==> config.mk <==
export PLATFORM = ihp-sg13g2
export DESIGN_NAME = key_conditioner_flat
export DESIGN_NICKNAME = d
export VERILOG_FILES = /design/src/rtl/key_pkg.sv /design/src/rtl/key_conditioner_if.sv /design/src/rtl/key_debounce_channel.sv /design/src/rtl/key_conditioner.sv /design/src/flat_wrapper.sv
export SDC_FILE = /design/constraint.sdc
export NUM_CORES = 1
export LEC_CHECK = 0
export ABC_CLOCK_PERIOD_IN_PS = 1290
export BUFFER_PORTS_ARGS = -buffer_cell sg13g2_buf_2
export CAP_MARGIN = 20
export CORE_ASPECT_RATIO = 1.4
export CORE_UTILIZATION = 61
export CTS_CLUSTER_SIZE = 5
export DETAILED_ROUTE_END_ITERATION = 10
export HOLD_SLACK_MARGIN = 0.15
export PLACE_DENSITY = 0.91
export SYNTH_ARGS = -nofsm -noshare
export SYNTH_HDL_FRONTEND = slang
export SYNTH_HIERARCHICAL = 1
export SYNTH_SLANG_ARGS = --single-unit
==> constraint.sdc <==
create_clock -name CLOCK_50 -period 1.29 [get_ports CLOCK_50]
set_input_delay 0.1935 -clock CLOCK_50 [delete_from_list [all_inputs] [get_ports CLOCK_50]]
set_output_delay 0.1935 -clock CLOCK_50 [all_outputs]
set_load 0.05 [all_outputs]
==> src/rtl/key_pkg.sv <==
// Shared constants and types for the key conditioner and its per-key channel.
package key_pkg;

    localparam logic KEY_PRESSED = 1'b0;  // raw KEY polarity
    localparam int   DEBOUNCE_W  = 24;
    localparam int   REPEAT_W    = 32;

    typedef enum logic [1:0] {
        RELEASED,
        PRESS_PENDING,
        PRESSED,
        RELEASE_PENDING
    } key_state_t;

endpackage

==> src/rtl/key_conditioner_if.sv <==
// Bundle of the raw KEY inputs and the conditioned level/press/release outputs.
interface key_conditioner_if #(
    parameter int NUM_KEYS = 3
);
    logic [NUM_KEYS-1:0] KEY;
    logic [NUM_KEYS-1:0] KEY_LEVEL;
    logic [NUM_KEYS-1:0] KEY_PRESS;
    logic [NUM_KEYS-1:0] KEY_RELEASE;

    modport master (output KEY, input KEY_LEVEL, input KEY_PRESS, input KEY_RELEASE);
    modport slave  (input KEY, output KEY_LEVEL, output KEY_PRESS, output KEY_RELEASE);
endinterface

==> src/rtl/key_debounce_channel.sv <==
// One key: 2-flop synchroniser, debounce counter/FSM, optional auto-repeat.
// Auto-repeat is built only when KEY_REPEAT_EN is defined.
module key_debounce_channel
    import key_pkg::*;
#(
    parameter int DEBOUNCE_CYCLES = 1000000,
    parameter int REPEAT_DELAY    = 25000000,
    parameter int REPEAT_PERIOD   = 6250000
) (
    input  logic clk_i,
    input  logic rst_ni,
    input  logic key_i,
    output logic level_o,
    output logic press_o,
    output logic release_o
);

    if (DEBOUNCE_CYCLES < 2 || DEBOUNCE_CYCLES >= 2**DEBOUNCE_W ||
        REPEAT_PERIOD < 1 || REPEAT_PERIOD > REPEAT_DELAY) begin : g_bad_cfg
        $error("key_debounce_channel: illegal parameter set");
    end

    logic [1:0]            sync_q;
    key_state_t            state_q, state_d;
    logic [DEBOUNCE_W-1:0] cnt_q, cnt_d;
    logic                  press_q, release_q;
    logic                  acc_press, acc_release, rpt_fire;
    logic                  stable_pressed, sync_pressed;

    assign stable_pressed = (state_q == PRESSED) || (state_q == RELEASE_PENDING);
    assign sync_pressed   = (sync_q[1] == KEY_PRESSED);

    always_comb begin
        state_d     = state_q;
        cnt_d       = cnt_q;
        acc_press   = 1'b0;
        acc_release = 1'b0;
        if (sync_pressed == stable_pressed) begin
            cnt_d   = '0;
            state_d = stable_pressed ? PRESSED : RELEASED;
        end else if (cnt_q == DEBOUNCE_W'(DEBOUNCE_CYCLES - 1)) begin
            cnt_d       = '0;
            state_d     = sync_pressed ? PRESSED : RELEASED;
            acc_press   = sync_pressed;
            acc_release = ~sync_pressed;
        end else begin
            cnt_d   = cnt_q + DEBOUNCE_W'(1);
            state_d = stable_pressed ? RELEASE_PENDING : PRESS_PENDING;
        end
    end

`ifdef KEY_REPEAT_EN
    logic [REPEAT_W-1:0] rpt_q, rpt_d;

    // Reload to DELAY-PERIOD so the same terminal compare spaces later repeats by PERIOD.
    always_comb begin
        rpt_d    = '0;
        rpt_fire = 1'b0;
        if (stable_pressed && !acc_release) begin
            if (rpt_q == REPEAT_W'(REPEAT_DELAY - 1)) begin
                rpt_fire = 1'b1;
                rpt_d    = REPEAT_W'(REPEAT_DELAY - REPEAT_PERIOD);
            end else begin
                rpt_d = rpt_q + REPEAT_W'(1);
            end
        end
    end

    always_ff @(posedge clk_i) begin
        if (!rst_ni) rpt_q <= '0;
        else         rpt_q <= rpt_d;
    end
`else
    assign rpt_fire = 1'b0;
`endif

    always_ff @(posedge clk_i) begin
        if (!rst_ni) begin
            sync_q    <= {2{~KEY_PRESSED}};
            state_q   <= RELEASED;
            cnt_q     <= '0;
            press_q   <= 1'b0;
            release_q <= 1'b0;
        end else begin
            sync_q    <= {sync_q[0], key_i};
            state_q   <= state_d;
            cnt_q     <= cnt_d;
            press_q   <= acc_press | rpt_fire;
            release_q <= acc_release;
        end
    end

    assign level_o   = stable_pressed;
    assign press_o   = press_q;
    assign release_o = release_q;

endmodule

==> src/rtl/key_conditioner.sv <==
// Debounced KEY front end: NUM_KEYS independent channels.
// Optional auto-repeat on KEY_PRESS when KEY_REPEAT_EN is defined.
module key_conditioner
    import key_pkg::*;
#(
    parameter int NUM_KEYS        = 3,
    parameter int DEBOUNCE_CYCLES = 1000000,
    parameter int REPEAT_DELAY    = 25000000,
    parameter int REPEAT_PERIOD   = 6250000
) (
    input  logic           CLOCK_50,
    input  logic           RESET_N,
    key_conditioner_if.slave kif
);

    logic [NUM_KEYS-1:0] level, press, rel;

    for (genvar g = 0; g < NUM_KEYS; g++) begin : g_ch
        key_debounce_channel #(
            .DEBOUNCE_CYCLES (DEBOUNCE_CYCLES),
            .REPEAT_DELAY    (REPEAT_DELAY),
            .REPEAT_PERIOD   (REPEAT_PERIOD)
        ) u_ch (
            .clk_i     (CLOCK_50),
            .rst_ni    (RESET_N),
            .key_i     (kif.KEY[g]),
            .level_o   (level[g]),
            .press_o   (press[g]),
            .release_o (rel[g])
        );
    end

    assign kif.KEY_LEVEL   = level;
    assign kif.KEY_PRESS   = press;
    assign kif.KEY_RELEASE = rel;

endmodule
==> src/flat_wrapper.sv <==
// flat-port wrapper written by rule: the top's interface ports become plain ports
module key_conditioner_flat import key_pkg::*;
#(
    parameter int NUM_KEYS        = 3,
    parameter int DEBOUNCE_CYCLES = 1000000,
    parameter int REPEAT_DELAY    = 25000000,
    parameter int REPEAT_PERIOD   = 6250000
)
  (CLOCK_50, RESET_N, kif_KEY, kif_KEY_LEVEL, kif_KEY_PRESS, kif_KEY_RELEASE);
  key_conditioner_if #(.NUM_KEYS(NUM_KEYS)) kif_i ();
  input  logic CLOCK_50;
  input  logic RESET_N;
  input wire logic [$bits(kif_i.KEY)-1:0] kif_KEY;
  output wire logic [$bits(kif_i.KEY_LEVEL)-1:0] kif_KEY_LEVEL;
  output wire logic [$bits(kif_i.KEY_PRESS)-1:0] kif_KEY_PRESS;
  output wire logic [$bits(kif_i.KEY_RELEASE)-1:0] kif_KEY_RELEASE;
  assign kif_i.KEY = kif_KEY;
  assign kif_KEY_LEVEL = kif_i.KEY_LEVEL;
  assign kif_KEY_PRESS = kif_i.KEY_PRESS;
  assign kif_KEY_RELEASE = kif_i.KEY_RELEASE;
  key_conditioner #(.NUM_KEYS(NUM_KEYS), .DEBOUNCE_CYCLES(DEBOUNCE_CYCLES), .REPEAT_DELAY(REPEAT_DELAY), .REPEAT_PERIOD(REPEAT_PERIOD)) u_core (.CLOCK_50(CLOCK_50), .RESET_N(RESET_N), .kif(kif_i));
endmodule
==> results of run 1 <==
state kept, by name (all words and copies together), names as in the netlist:
signal and cells:
u_core/g_ch.u_ch/cnt_q 72, u_core/g_ch.u_ch/sync_q 6, u_core/g_ch.u_ch/press_o 3, u_core/g_ch.u_ch/release_o 3
u_core/g_ch.u_ch/state_q 3
cells by family (layout without fill, tap and decap cells):
group,after synthesis,in the layout,share of synthesized area (%)
AND/OR/NAND/NOR,216,216,27.1
flip-flops,87,87,52.3
buffers and inverters,45,146,4.67
other,3,87,0.267
AO/OA/AOI/OAI,45,45,6.61
XOR/XNOR,51,51,9.08
power by group:
group	total [W]	internal (W)	switching [W]
registers	0.00365	0.00364	0.00000410
clock network	0.00163	0.000955	0.000677
logic	0.0000793	0.0000225	0.0000568
how the worst min path moves through the flow:
stage                                  startpoint                            end  slack (ps)  cells after the start
floorplan           u_core/g_ch[0].u_ch/sync_q[0]  u_core/g_ch[0].u_ch/sync_q[1]         250                      1
global placement    u_core/g_ch[1].u_ch/sync_q[0]  u_core/g_ch[1].u_ch/sync_q[1]         250                      1
detailed placement  u_core/g_ch[1].u_ch/sync_q[0]  u_core/g_ch[1].u_ch/sync_q[1]         260                      1
CTS                 u_core/g_ch[1].u_ch/sync_q[0]  u_core/g_ch[1].u_ch/sync_q[1]         270                      1
global route        u_core/g_ch[1].u_ch/sync_q[0]  u_core/g_ch[1].u_ch/sync_q[1]         280                      1
finish              u_core/g_ch[1].u_ch/sync_q[0]  u_core/g_ch[1].u_ch/sync_q[1]         270                      1
cells in the mapped netlist, drive strengths merged:
cell    number
dfrbpq      87
nor3        63
xnor2       42
a221oi      24
inv         24
nand2       24
nand4       24
nor2        24
buf         21
nor4        21
o21ai       21
or3         21
nand3       15
xor2         9
and4         6
nand2b       6
or4          6
and3         3
or2          3
tiehi        3
area by class of cell:
class	count	area share [%]
Tie cell	87	6.40
Clock buffer	17	3.97
Inverter	24	1.32
Clock inverter	9	0.496
Multi-Input combinational cell	312	35.8
Timing Repair Buffer	96	8.57
Sequential cell	87	43.4
repair_timing:
action	in CTS	in global routing
setup endpoints to repair	0	69
setup buffers	0	20
hold buffers	5	0
hold endpoints to repair	9	0
gates resized for setup	0	29
worst max-delay path, stage by stage, from the launching register on:
cell and delay (ps):
dfrbpq_2 200, nand4_1 180, buf_1 120, or4_1 240
buf_8 110, or3_1 140, a221oi_1 140
placed cells by master, fill, tap and decap left out, drive strengths merged:
master	Yosys	routed
or3	21	21
nand4	24	24
dlygate4sd3	0	5
or2	3	3
dfrbpq	87	87
nand2	24	24
inv	24	33
and4	6	6
xor2	9	9
tiehi	3	87
and3	3	3
a221oi	24	24
nor2	24	24
nor3	63	63
or4	6	6
o21ai	21	21
nor4	21	21
buf	21	108
nand2b	6	6
nand3	15	15
xnor2	42	42
per-stage QoR:
stage / std cells / worst slack [ps] / power [W]
3_5_place_dp: 581 / 29.4 / 0.00374
5_1_grt: 632 / -21.0 / 0.00551
3_3_place_gp: 581 / 77.6 / 0.00374
2_1_floorplan: 531 / 114 / 0.00373
4_1_cts: 612 / 7.91 / 0.00538
6_report: 632 / 7.28 / 0.00536
routing by layer:
layer   vias up  routed length [µm]  part of all wire (%)  track usage, %
Metal2     1731                8260                    60            25.2
Metal3      173                4680                    34            10.2
Metal1     1982                   -                     -               -
Metal4        2                 837                   6.1           0.292
Metal5        -                  14                  0.10               0
==> impl_metrics.yaml, run 1 <==
power_and_ir_drop:
  power_density_nw_per_um2: 543
  p_leak_nw: 247
  max-vdd-ir-drop_uv: 3740
drt:
  routed_wl_um: 13800
  viasPerCell: 6.15
  antenna_left: 0
  route.detailed.drc: 0
  wl_per_cell_um: 21.8
  vias: 3888
  drt_iter0_drc: 303
  drt_pre_antenna_iters: 5
run:
  drv_cap: 0
cts:
  numCtsBuffers: 17
  htreeDepth: 4
  clockRootBuffer: "buf_4"
  clk_pin_slew_ps: 30
  clock_sinks: 87
  cts_tree: "done"
  clock_latency_ps: 330
  cts.path.max_buffers: 2
setup_path:
  cp.required_ps: 1470
  r2r_end: "u_core/g_ch[0].u_ch/cnt_q[22]"
  cp.arrival_ps: 1470
  crit_path_start_kind: "flip-flop"
  r2r_start: "u_core/g_ch[0].u_ch/cnt_q[0]"
  crit_type: "reg2reg"
  ff2ff_path_depth: 6
  worst_setup_path_end_kind: "flip-flop"
  regToRegSetupSlack_ps: 7
  critPathLaunch: "u_core/g_ch[0].u_ch/cnt_q[0]"
  critical_path.max_fanout: 5
  endpoint: "u_core/g_ch[0].u_ch/cnt_q[22]"
cells_and_area:
  final_nets: 630
  diodes: 0
  fillCellCount: 488
  area_delta_synth_final_pct: 21.0
  drive_gt1_share_pct: 12.0
  fin_util_pct: 76.6
  regArea_um2: 4280
  fin_area_um2: 9870
  multi_input_area_um2: 3540
place:
  gp_congestion: 0.485
  dp_hpwl_um: 9490
  port_buffers: 13
  placed_cell_area_um2: 9070
grt:
  grt_max_degree: 17
  grt_pass1_vias: 3610
  grt.total_usage_pct: 8.40
  grt_pass1_wl_um: 22100
  grt_overflow: 0
  antenna_found_initial: 0
timing:
  drv_slew: 0
  finalHoldViolations: 0
  setup_viol: 0
  tns_ps: 0
  finalCritPeriodShare_pct: 99.4
  tightestPinTransition_ps: 319
  max_freq_mhz: 780
  rsz0062_at_grt: "true"
  whs_ps: 272
  skew_ps: 4.52
  period_minus_slack_ps: 1280
  maxSlewHeadroom_pct: 87.3
  fanout_violations: 1
yosys:
  synthTopCellsByArea: "dfrbpq_1 52%, xnor2_1 7.5%, nor3_1 6.7%"
  syn_area_um2: 8150
  synth_area_leader_cell: "dfrbpq_1"
  ys_ff_latch: 87
  synth_cell_type_count: 27
  syn_inst: 447
  synth.top_cell.area_share_pct: 52.3
  synth-warning-count: 7
  ys_seq_area_share_pct: 52.3
  syn_area_per_cell_um2: 18.2
hold_path:
  min_path_type: "reg2reg"
floorplanning:
  ioPinCount: 14
  die_w_um: 133
  fp.coreArea_um2: 12900
  initial_utilization_pct: 63.3
  rows: 35
  tap-cell-count: 0
  dieArea_um2: 22800
  die_h_um: 172
status:
  status: "finished, violations left"
  violations: "fanout limit"
Note: power is estimated with default switching activity, not from simulation.
==> run 2, diff against run 1 <==
--- a/config.mk
+++ b/config.mk
@@ -10,6 +10,7 @@
 export CAP_MARGIN = 20
 export CORE_ASPECT_RATIO = 1.4
 export CORE_UTILIZATION = 61
+export CTS_BUF_LIST = sg13g2_buf_16
 export CTS_CLUSTER_SIZE = 5
 export DETAILED_ROUTE_END_ITERATION = 10
 export HOLD_SLACK_MARGIN = 0.15
==> impl_metrics.yaml, run 2 (synthesis results as in run 1) <==
setup_path:
  slowest_stage: "nor4_1"
  cp.arrival_ps: 1420
  crit_path_start_kind: "flip-flop"
  crit_type: "reg2reg"
  worst_setup_path_end_kind: "flip-flop"
  critical_path.max_fanout: 8
  crit_chain: "nand4_1, buf_1, buf_2, nor4_1, xnor2_1, nor3_1"
  worst_path_largest_cell_delay_ps: 260
  cp.required_ps: 1360
  crit_family: "simple AND/OR/NAND/NOR gates"
  crit_buf_inv: 2
timing:
  max_freq_mhz: 743
  drv_slew: 0
  tightestPinTransition_ps: 310
  tns_ps: -72.7
  finalHoldViolations: 0
  rsz0062_at_grt: "true"
  finalCritPeriodShare_pct: 104
  period_minus_slack_ps: 1350
  setup_viol: 4
  fin_ws_ps: -56.4
  maxSlewHeadroom_pct: 87.6
  skew_ps: 4.70
  fanout_violations: 1
cells_and_area:
  layout.cells.most_common_list: "87 x tiehi, 81 x dfrbpq_1, 58 x nor3_1"
  fin_area_um2: 10100
  area_delta_synth_final_pct: 24.5
  top_regs: "u_core/g_ch.u_ch/cnt_q x72, u_core/g_ch.u_ch/sync_q x6"
  largest_reg_flops: 72
  multi_input_area_um2: 3560
  final_nets: 619
  regArea_um2: 4270
  fin_util_pct: 78.7
  diodes: 0
  fillCellCount: 449
  layout_commonest_cell: "tiehi"
  top_register: "u_core/g_ch.u_ch/cnt_q"
  drive_gt1_share_pct: 12.2
grt:
  antenna_found_initial: 0
  grt_use_metal3_pct: 10.3
  grt_pass1_vias: 3644
  grt_overflow: 0
  grt_max_degree: 17
  use_metal4_pct: 0.459
  grt_busiest_layer: "Metal2"
  globalRoutemetal2Util_pct: 26.3
  grt_pass1_wl_um: 22700
  grt.total_usage_pct: 8.73
power_and_ir_drop:
  p_leak_nw: 245
  max-vdd-ir-drop_uv: 11600
  power_density_nw_per_um2: 638
cts:
  numCtsBuffers: 17
  cts.path.max_buffers: 2
  clockRootBuffer: "buf_16"
  cts_tree: "done"
  htreeDepth: 4
  clk_pin_slew_ps: 20
  clock_sinks: 87
  clock_latency_ps: 210
floorplanning:
  ioPinCount: 14
  tap-cell-count: 0
  rows: 35
  die_w_um: 133
  initial_utilization_pct: 63.3
  die_h_um: 172
  fp.coreArea_um2: 12900
  dieArea_um2: 22800
status:
  violations: "fanout limit, setup timing"
  status: "finished, violations left"
place:
  port_buffers: 13
  placed_cell_area_um2: 9070
  dp_hpwl_um: 9490
  gp_congestion: 0.485
  post-place-ws_ps: 29.4
drt:
  vias: 3968
  drt_pre_antenna_iters: 4
  antenna_left: 0
  route.detailed.drc: 0
  wl_per_cell_um: 23.6
  viasPerCell: 6.39
  drt_iter0_drc: 341
  routed_wl_um: 14600
hold_path:
  min_path_type: "in2reg"
run:
  drv_cap: 0
## run 2: cell types whose count changed in the layout (fill, tap and decap cells not counted), sizes merged
| cell | before | now |
|---|---|---|
| buf | 108 | 100 |
| dlygate4sd3 | 5 | 2 |
## run 2: where the power goes
part,switching [W],internal (W)
clock network,0.000826,0.00192
registers,0.00000395,0.00365
logic,0.0000567,0.0000165
## run 2: area by class of cell
| cell class | count | area share (%) |
|---|---|---|
| Inverter | 24 | 1.29 |
| Timing Repair Buffer | 85 | 7.26 |
| Clock buffer | 17 | 7.60 |
| Clock inverter | 9 | 0.483 |
| Multi-Input combinational cell | 312 | 35.1 |
| Sequential cell | 87 | 42.1 |
| Tie cell | 87 | 6.22 |
## run 2: per-layer routing
metal / part of all wire (%) / wire [µm] / vias to the layer above
Metal5: 0.021 / 3 / -
Metal4: 10 / 1490 / 4
Metal3: 34 / 4920 / 240
Metal2: 56 / 8220 / 1762
Metal1: - / - / 1962
## run 2: through the flow
stage | hold WS, ps | instances | total power, W
5_1_grt | 158 | 621 | 0.00663
3_3_place_gp | 254 | 581 | 0.00374
4_1_cts | 153 | 608 | 0.00651
2_1_floorplan | 252 | 531 | 0.00373
6_report | 168 | 621 | 0.00647
3_5_place_dp | 260 | 581 | 0.00374
## run 2: path summary, 6_finish.rpt
check,startpoint,endpoint,slack (ps),cells after the start
max,u_core/g_ch[0].u_ch/cnt_q[2],u_core/g_ch[0].u_ch/cnt_q[12],-60,6
min,kif_KEY[0],u_core/g_ch[0].u_ch/sync_q[0],170,2
max reg2reg,u_core/g_ch[0].u_ch/cnt_q[2],u_core/g_ch[0].u_ch/cnt_q[12],-60,6
min reg2reg,u_core/g_ch[1].u_ch/sync_q[0],u_core/g_ch[1].u_ch/sync_q[1],270,1
## run 2: what timing repair did
item | in CTS | in global routing
gates resized for setup | 0 | 26
pin swaps | 1 | 17
gates cloned | 0 | 0
endpoints found under the hold margin | 1 | 1
hold buffers | 1 | 1
setup endpoints to repair | 1 | 69
setup buffers | 0 | 12
## run 2: worst reg2reg max path: cells and delay by family (launching register included)
family / cells / stage delay (ps)
simple gates: 3 / 560
buf+inv: 2 / 280
flops: 1 / 220
xor+xnor: 1 / 140
==> run 3, diff against run 2 <==
--- a/config.mk
+++ b/config.mk
@@ -9,13 +9,13 @@
 export BUFFER_PORTS_ARGS = -buffer_cell sg13g2_buf_2
 export CAP_MARGIN = 20
 export CORE_ASPECT_RATIO = 1.4
-export CORE_UTILIZATION = 61
+export CORE_MARGIN = 20
+export CORE_UTILIZATION = 60
 export CTS_BUF_LIST = sg13g2_buf_16
 export CTS_CLUSTER_SIZE = 5
 export DETAILED_ROUTE_END_ITERATION = 10
 export HOLD_SLACK_MARGIN = 0.15
-export PLACE_DENSITY = 0.91
+export PLACE_DENSITY = 0.9
 export SYNTH_ARGS = -nofsm -noshare
 export SYNTH_HDL_FRONTEND = slang
-export SYNTH_HIERARCHICAL = 1
 export SYNTH_SLANG_ARGS = --single-unit
==> impl_metrics.yaml, run 3 <==
timing:
  fanout_violations: 1
  finalCritPeriodShare_pct: 98.2
  tightestPinTransition_ps: 244
  skew_ps: 23.0
  drv_slew: 0
  tns_ps: 0
  max_freq_mhz: 789
  period_minus_slack_ps: 1270
  finalHoldViolations: 0
  setup_viol: 0
  maxSlewHeadroom_pct: 90.3
cells_and_area:
  diodes: 0
  layout.cells.most_common_list: "87 x tiehi, 85 x dfrbpq_1, 81 x nor2_1"
  final_cells: 562
  drive_gt1_share_pct: 11.2
  fillCellCount: 445
  layout_commonest_cell: "tiehi"
  top_regs: "u_core.g_ch.u_ch.cnt_q x72, u_core.g_ch.u_ch.sync_q x6"
  largest_reg_flops: 72
  top_register: "u_core.g_ch.u_ch.cnt_q"
  regArea_um2: 4270
  area_delta_synth_final_pct: 22.8
  multi_input_area_um2: 3130
  final_nets: 560
setup_path:
  worst_path_largest_cell_delay_ps: 230
  critical_path.max_fanout: 8
  slowest_stage: "dfrbpq_1"
  r2r_end: "u_core.g_ch[2].u_ch.cnt_q[22]"
  crit_buf_inv: 2
  cp.arrival_ps: 1360
  ff2ff_path_depth: 7
  crit_chain: "nand4_1, buf_2, nor3_2, buf_2, nand4_1, xor2_1, nor2_1"
  crit_type: "reg2reg"
  regToRegSetupSlack_ps: 20
  cp.required_ps: 1390
  crit_family: "simple AND/OR/NAND/NOR gates"
  crit_path_start_kind: "flip-flop"
  r2r_start: "u_core.g_ch[2].u_ch.cnt_q[2]"
  worst_setup_path_end_kind: "flip-flop"
yosys:
  ys_ff_latch: 87
  ys.flop_type: "dfrbpq_1"
  syn_inst: 419
  synth.most_common_cell: "dfrbpq_1"
  ys_seq_area_share_pct: 55.4
  synth_cell_type_count: 28
  synth.top_cell.area_share_pct: 55.4
  ys_top_cells_by_count: "87 x dfrbpq_1, 81 x nor2_1, 36 x xor2_1, 31 x xnor2_1, 21 x nand3_1"
  synth_area_leader_cell: "dfrbpq_1"
  synth-warning-count: 1
  synthTopCellsByArea: "dfrbpq_1 55%, nor2_1 7.6%, xor2_1 6.8%"
  syn_area_um2: 7690
  syn_area_per_cell_um2: 18.3
floorplanning:
  fp.coreArea_um2: 12200
  die_h_um: 174
  initial_utilization_pct: 62.9
  ioPinCount: 14
  rows: 34
  tap-cell-count: 0
  dieArea_um2: 23600
  die_w_um: 136
hold_path:
  whs_path_depth: 2
  min_to: "u_core.g_ch[0].u_ch.press_o"
  min_from: "RESET_N"
  min_path_type: "in2reg"
drt:
  route.detailed.drc: 0
  drt_iter0_drc: 184
  vias: 3236
  viasPerCell: 5.76
  antenna_left: 0
  wl_metal3_um: 4340
  drt_pre_antenna_iters: 4
  wl_per_cell_um: 22.3
  route.metal4.wl_um: 555
  routed_wl_um: 12500
  wirelength_metal2_um: 7590
cts:
  cts_tree: "done"
  clk_pin_slew_ps: 30
  numCtsBuffers: 17
  clock_latency_ps: 220
  htreeDepth: 4
  cts.path.max_buffers: 2
  clock_sinks: 87
  clockRootBuffer: "buf_16"
grt:
  grt_pass1_vias: 3163
  grt_max_degree: 17
  antenna_found_initial: 0
  grt_pass1_wl_um: 19400
  grt_overflow: 0
  grt.total_usage_pct: 7.26
status:
  violations: "fanout limit"
  status: "finished, violations left"
run:
  drv_cap: 0
power_and_ir_drop:
  p_leak_nw: 241
  power_density_nw_per_um2: 687
  max-vdd-ir-drop_uv: 4230
place:
  gp_congestion: 0.485
  dp.cells: 523
  dp_hpwl_um: 8200
  port_buffers: 13
-- run 3: changes by cell type in the layout (fill, tap and decap cells not counted), sizes merged, moves of 12 or more --
cell / previous run / this run
nor2: 24 / 81
nor3: 63 / 12
buf: 100 / 70
xor2: 9 / 36
a221oi: 24 / 0
or3: 21 / 2
o21ai: 21 / 4
inv: 33 / 20
and2: 0 / 12
-- run 3: how the worst max path moves through the flow --
stage | slack [ps] | depth (start not counted) | endpoint | from
2_1_floorplan | 120 | 7 | u_core.g_ch[1].u_ch.cnt_q[8] | u_core.g_ch[1].u_ch.cnt_q[0]
3_3_place_gp | 70 | 6 | u_core.g_ch[0].u_ch.cnt_q[15] | u_core.g_ch[0].u_ch.cnt_q[1]
3_5_place_dp | 20 | 6 | u_core.g_ch[1].u_ch.cnt_q[18] | u_core.g_ch[1].u_ch.cnt_q[0]
4_1_cts | 1 | 6 | u_core.g_ch[0].u_ch.cnt_q[8] | u_core.g_ch[0].u_ch.cnt_q[15]
5_1_grt | -80 | 6 | u_core.g_ch[0].u_ch.cnt_q[19] | u_core.g_ch[0].u_ch.cnt_q[8]
6_report | 20 | 7 | u_core.g_ch[2].u_ch.cnt_q[22] | u_core.g_ch[2].u_ch.cnt_q[2]
-- run 3: metal layers --
metal	part of all wire [%]	GRT usage, %	vias up
Metal1	-	-	1672
Metal2	61	20.9	1462
Metal3	35	9.30	100
Metal4	4.4	0.0774	2
Metal5	0.20	0	-
-- run 3: power breakdown --
part | internal, W | switching, W
registers | 0.00365 | 0.00000455
logic | 0.0000225 | 0.0000555
clock network | 0.00192 | 0.000829
total | 0.00559 | 0.000889
-- run 3: repair_timing --
item,in CTS,in global routing
gates resized for setup,5,20
hold buffers,3,0
endpoints found under the setup margin,16,60
setup buffers,0,10
pin swaps,0,8
endpoints found under the hold margin,3,0
-- run 3: area by class of cell --
type                       count  area share (%)
tie                           87            6.69
sequential                    87            45.2
inverter                      11           0.634
timing repair buffer          56            5.60
multi-input combinational    295            33.2
clock inverter                 9           0.519
clock buffer                  17            8.17
-- run 3: through the flow --
step	cell area, µm²	util (%)	total power (W)	setup slack [ps]	hold WS, ps
floorplan	8310	-	0.00374	122	253
global placement	8390	68.7	0.00374	70.2	256
detailed placement	8390	68.7	0.00374	22.3	255
CTS	9270	75.9	0.00650	1.17	190
global route	9440	77.3	0.00663	-83.1	146
finish	9440	77.3	0.00648	23.3	186
-- run 3: cells by family after synthesis --
logic type	Yosys count	share of synthesized area (%)
and+or+nand+nor	221	26.6
buffers and inverters	36	4.44
xor gates and xnor gates	67	12.7
other	1	0.0944
AOI/OAI and AO/OA	7	0.826
DFF	87	55.4
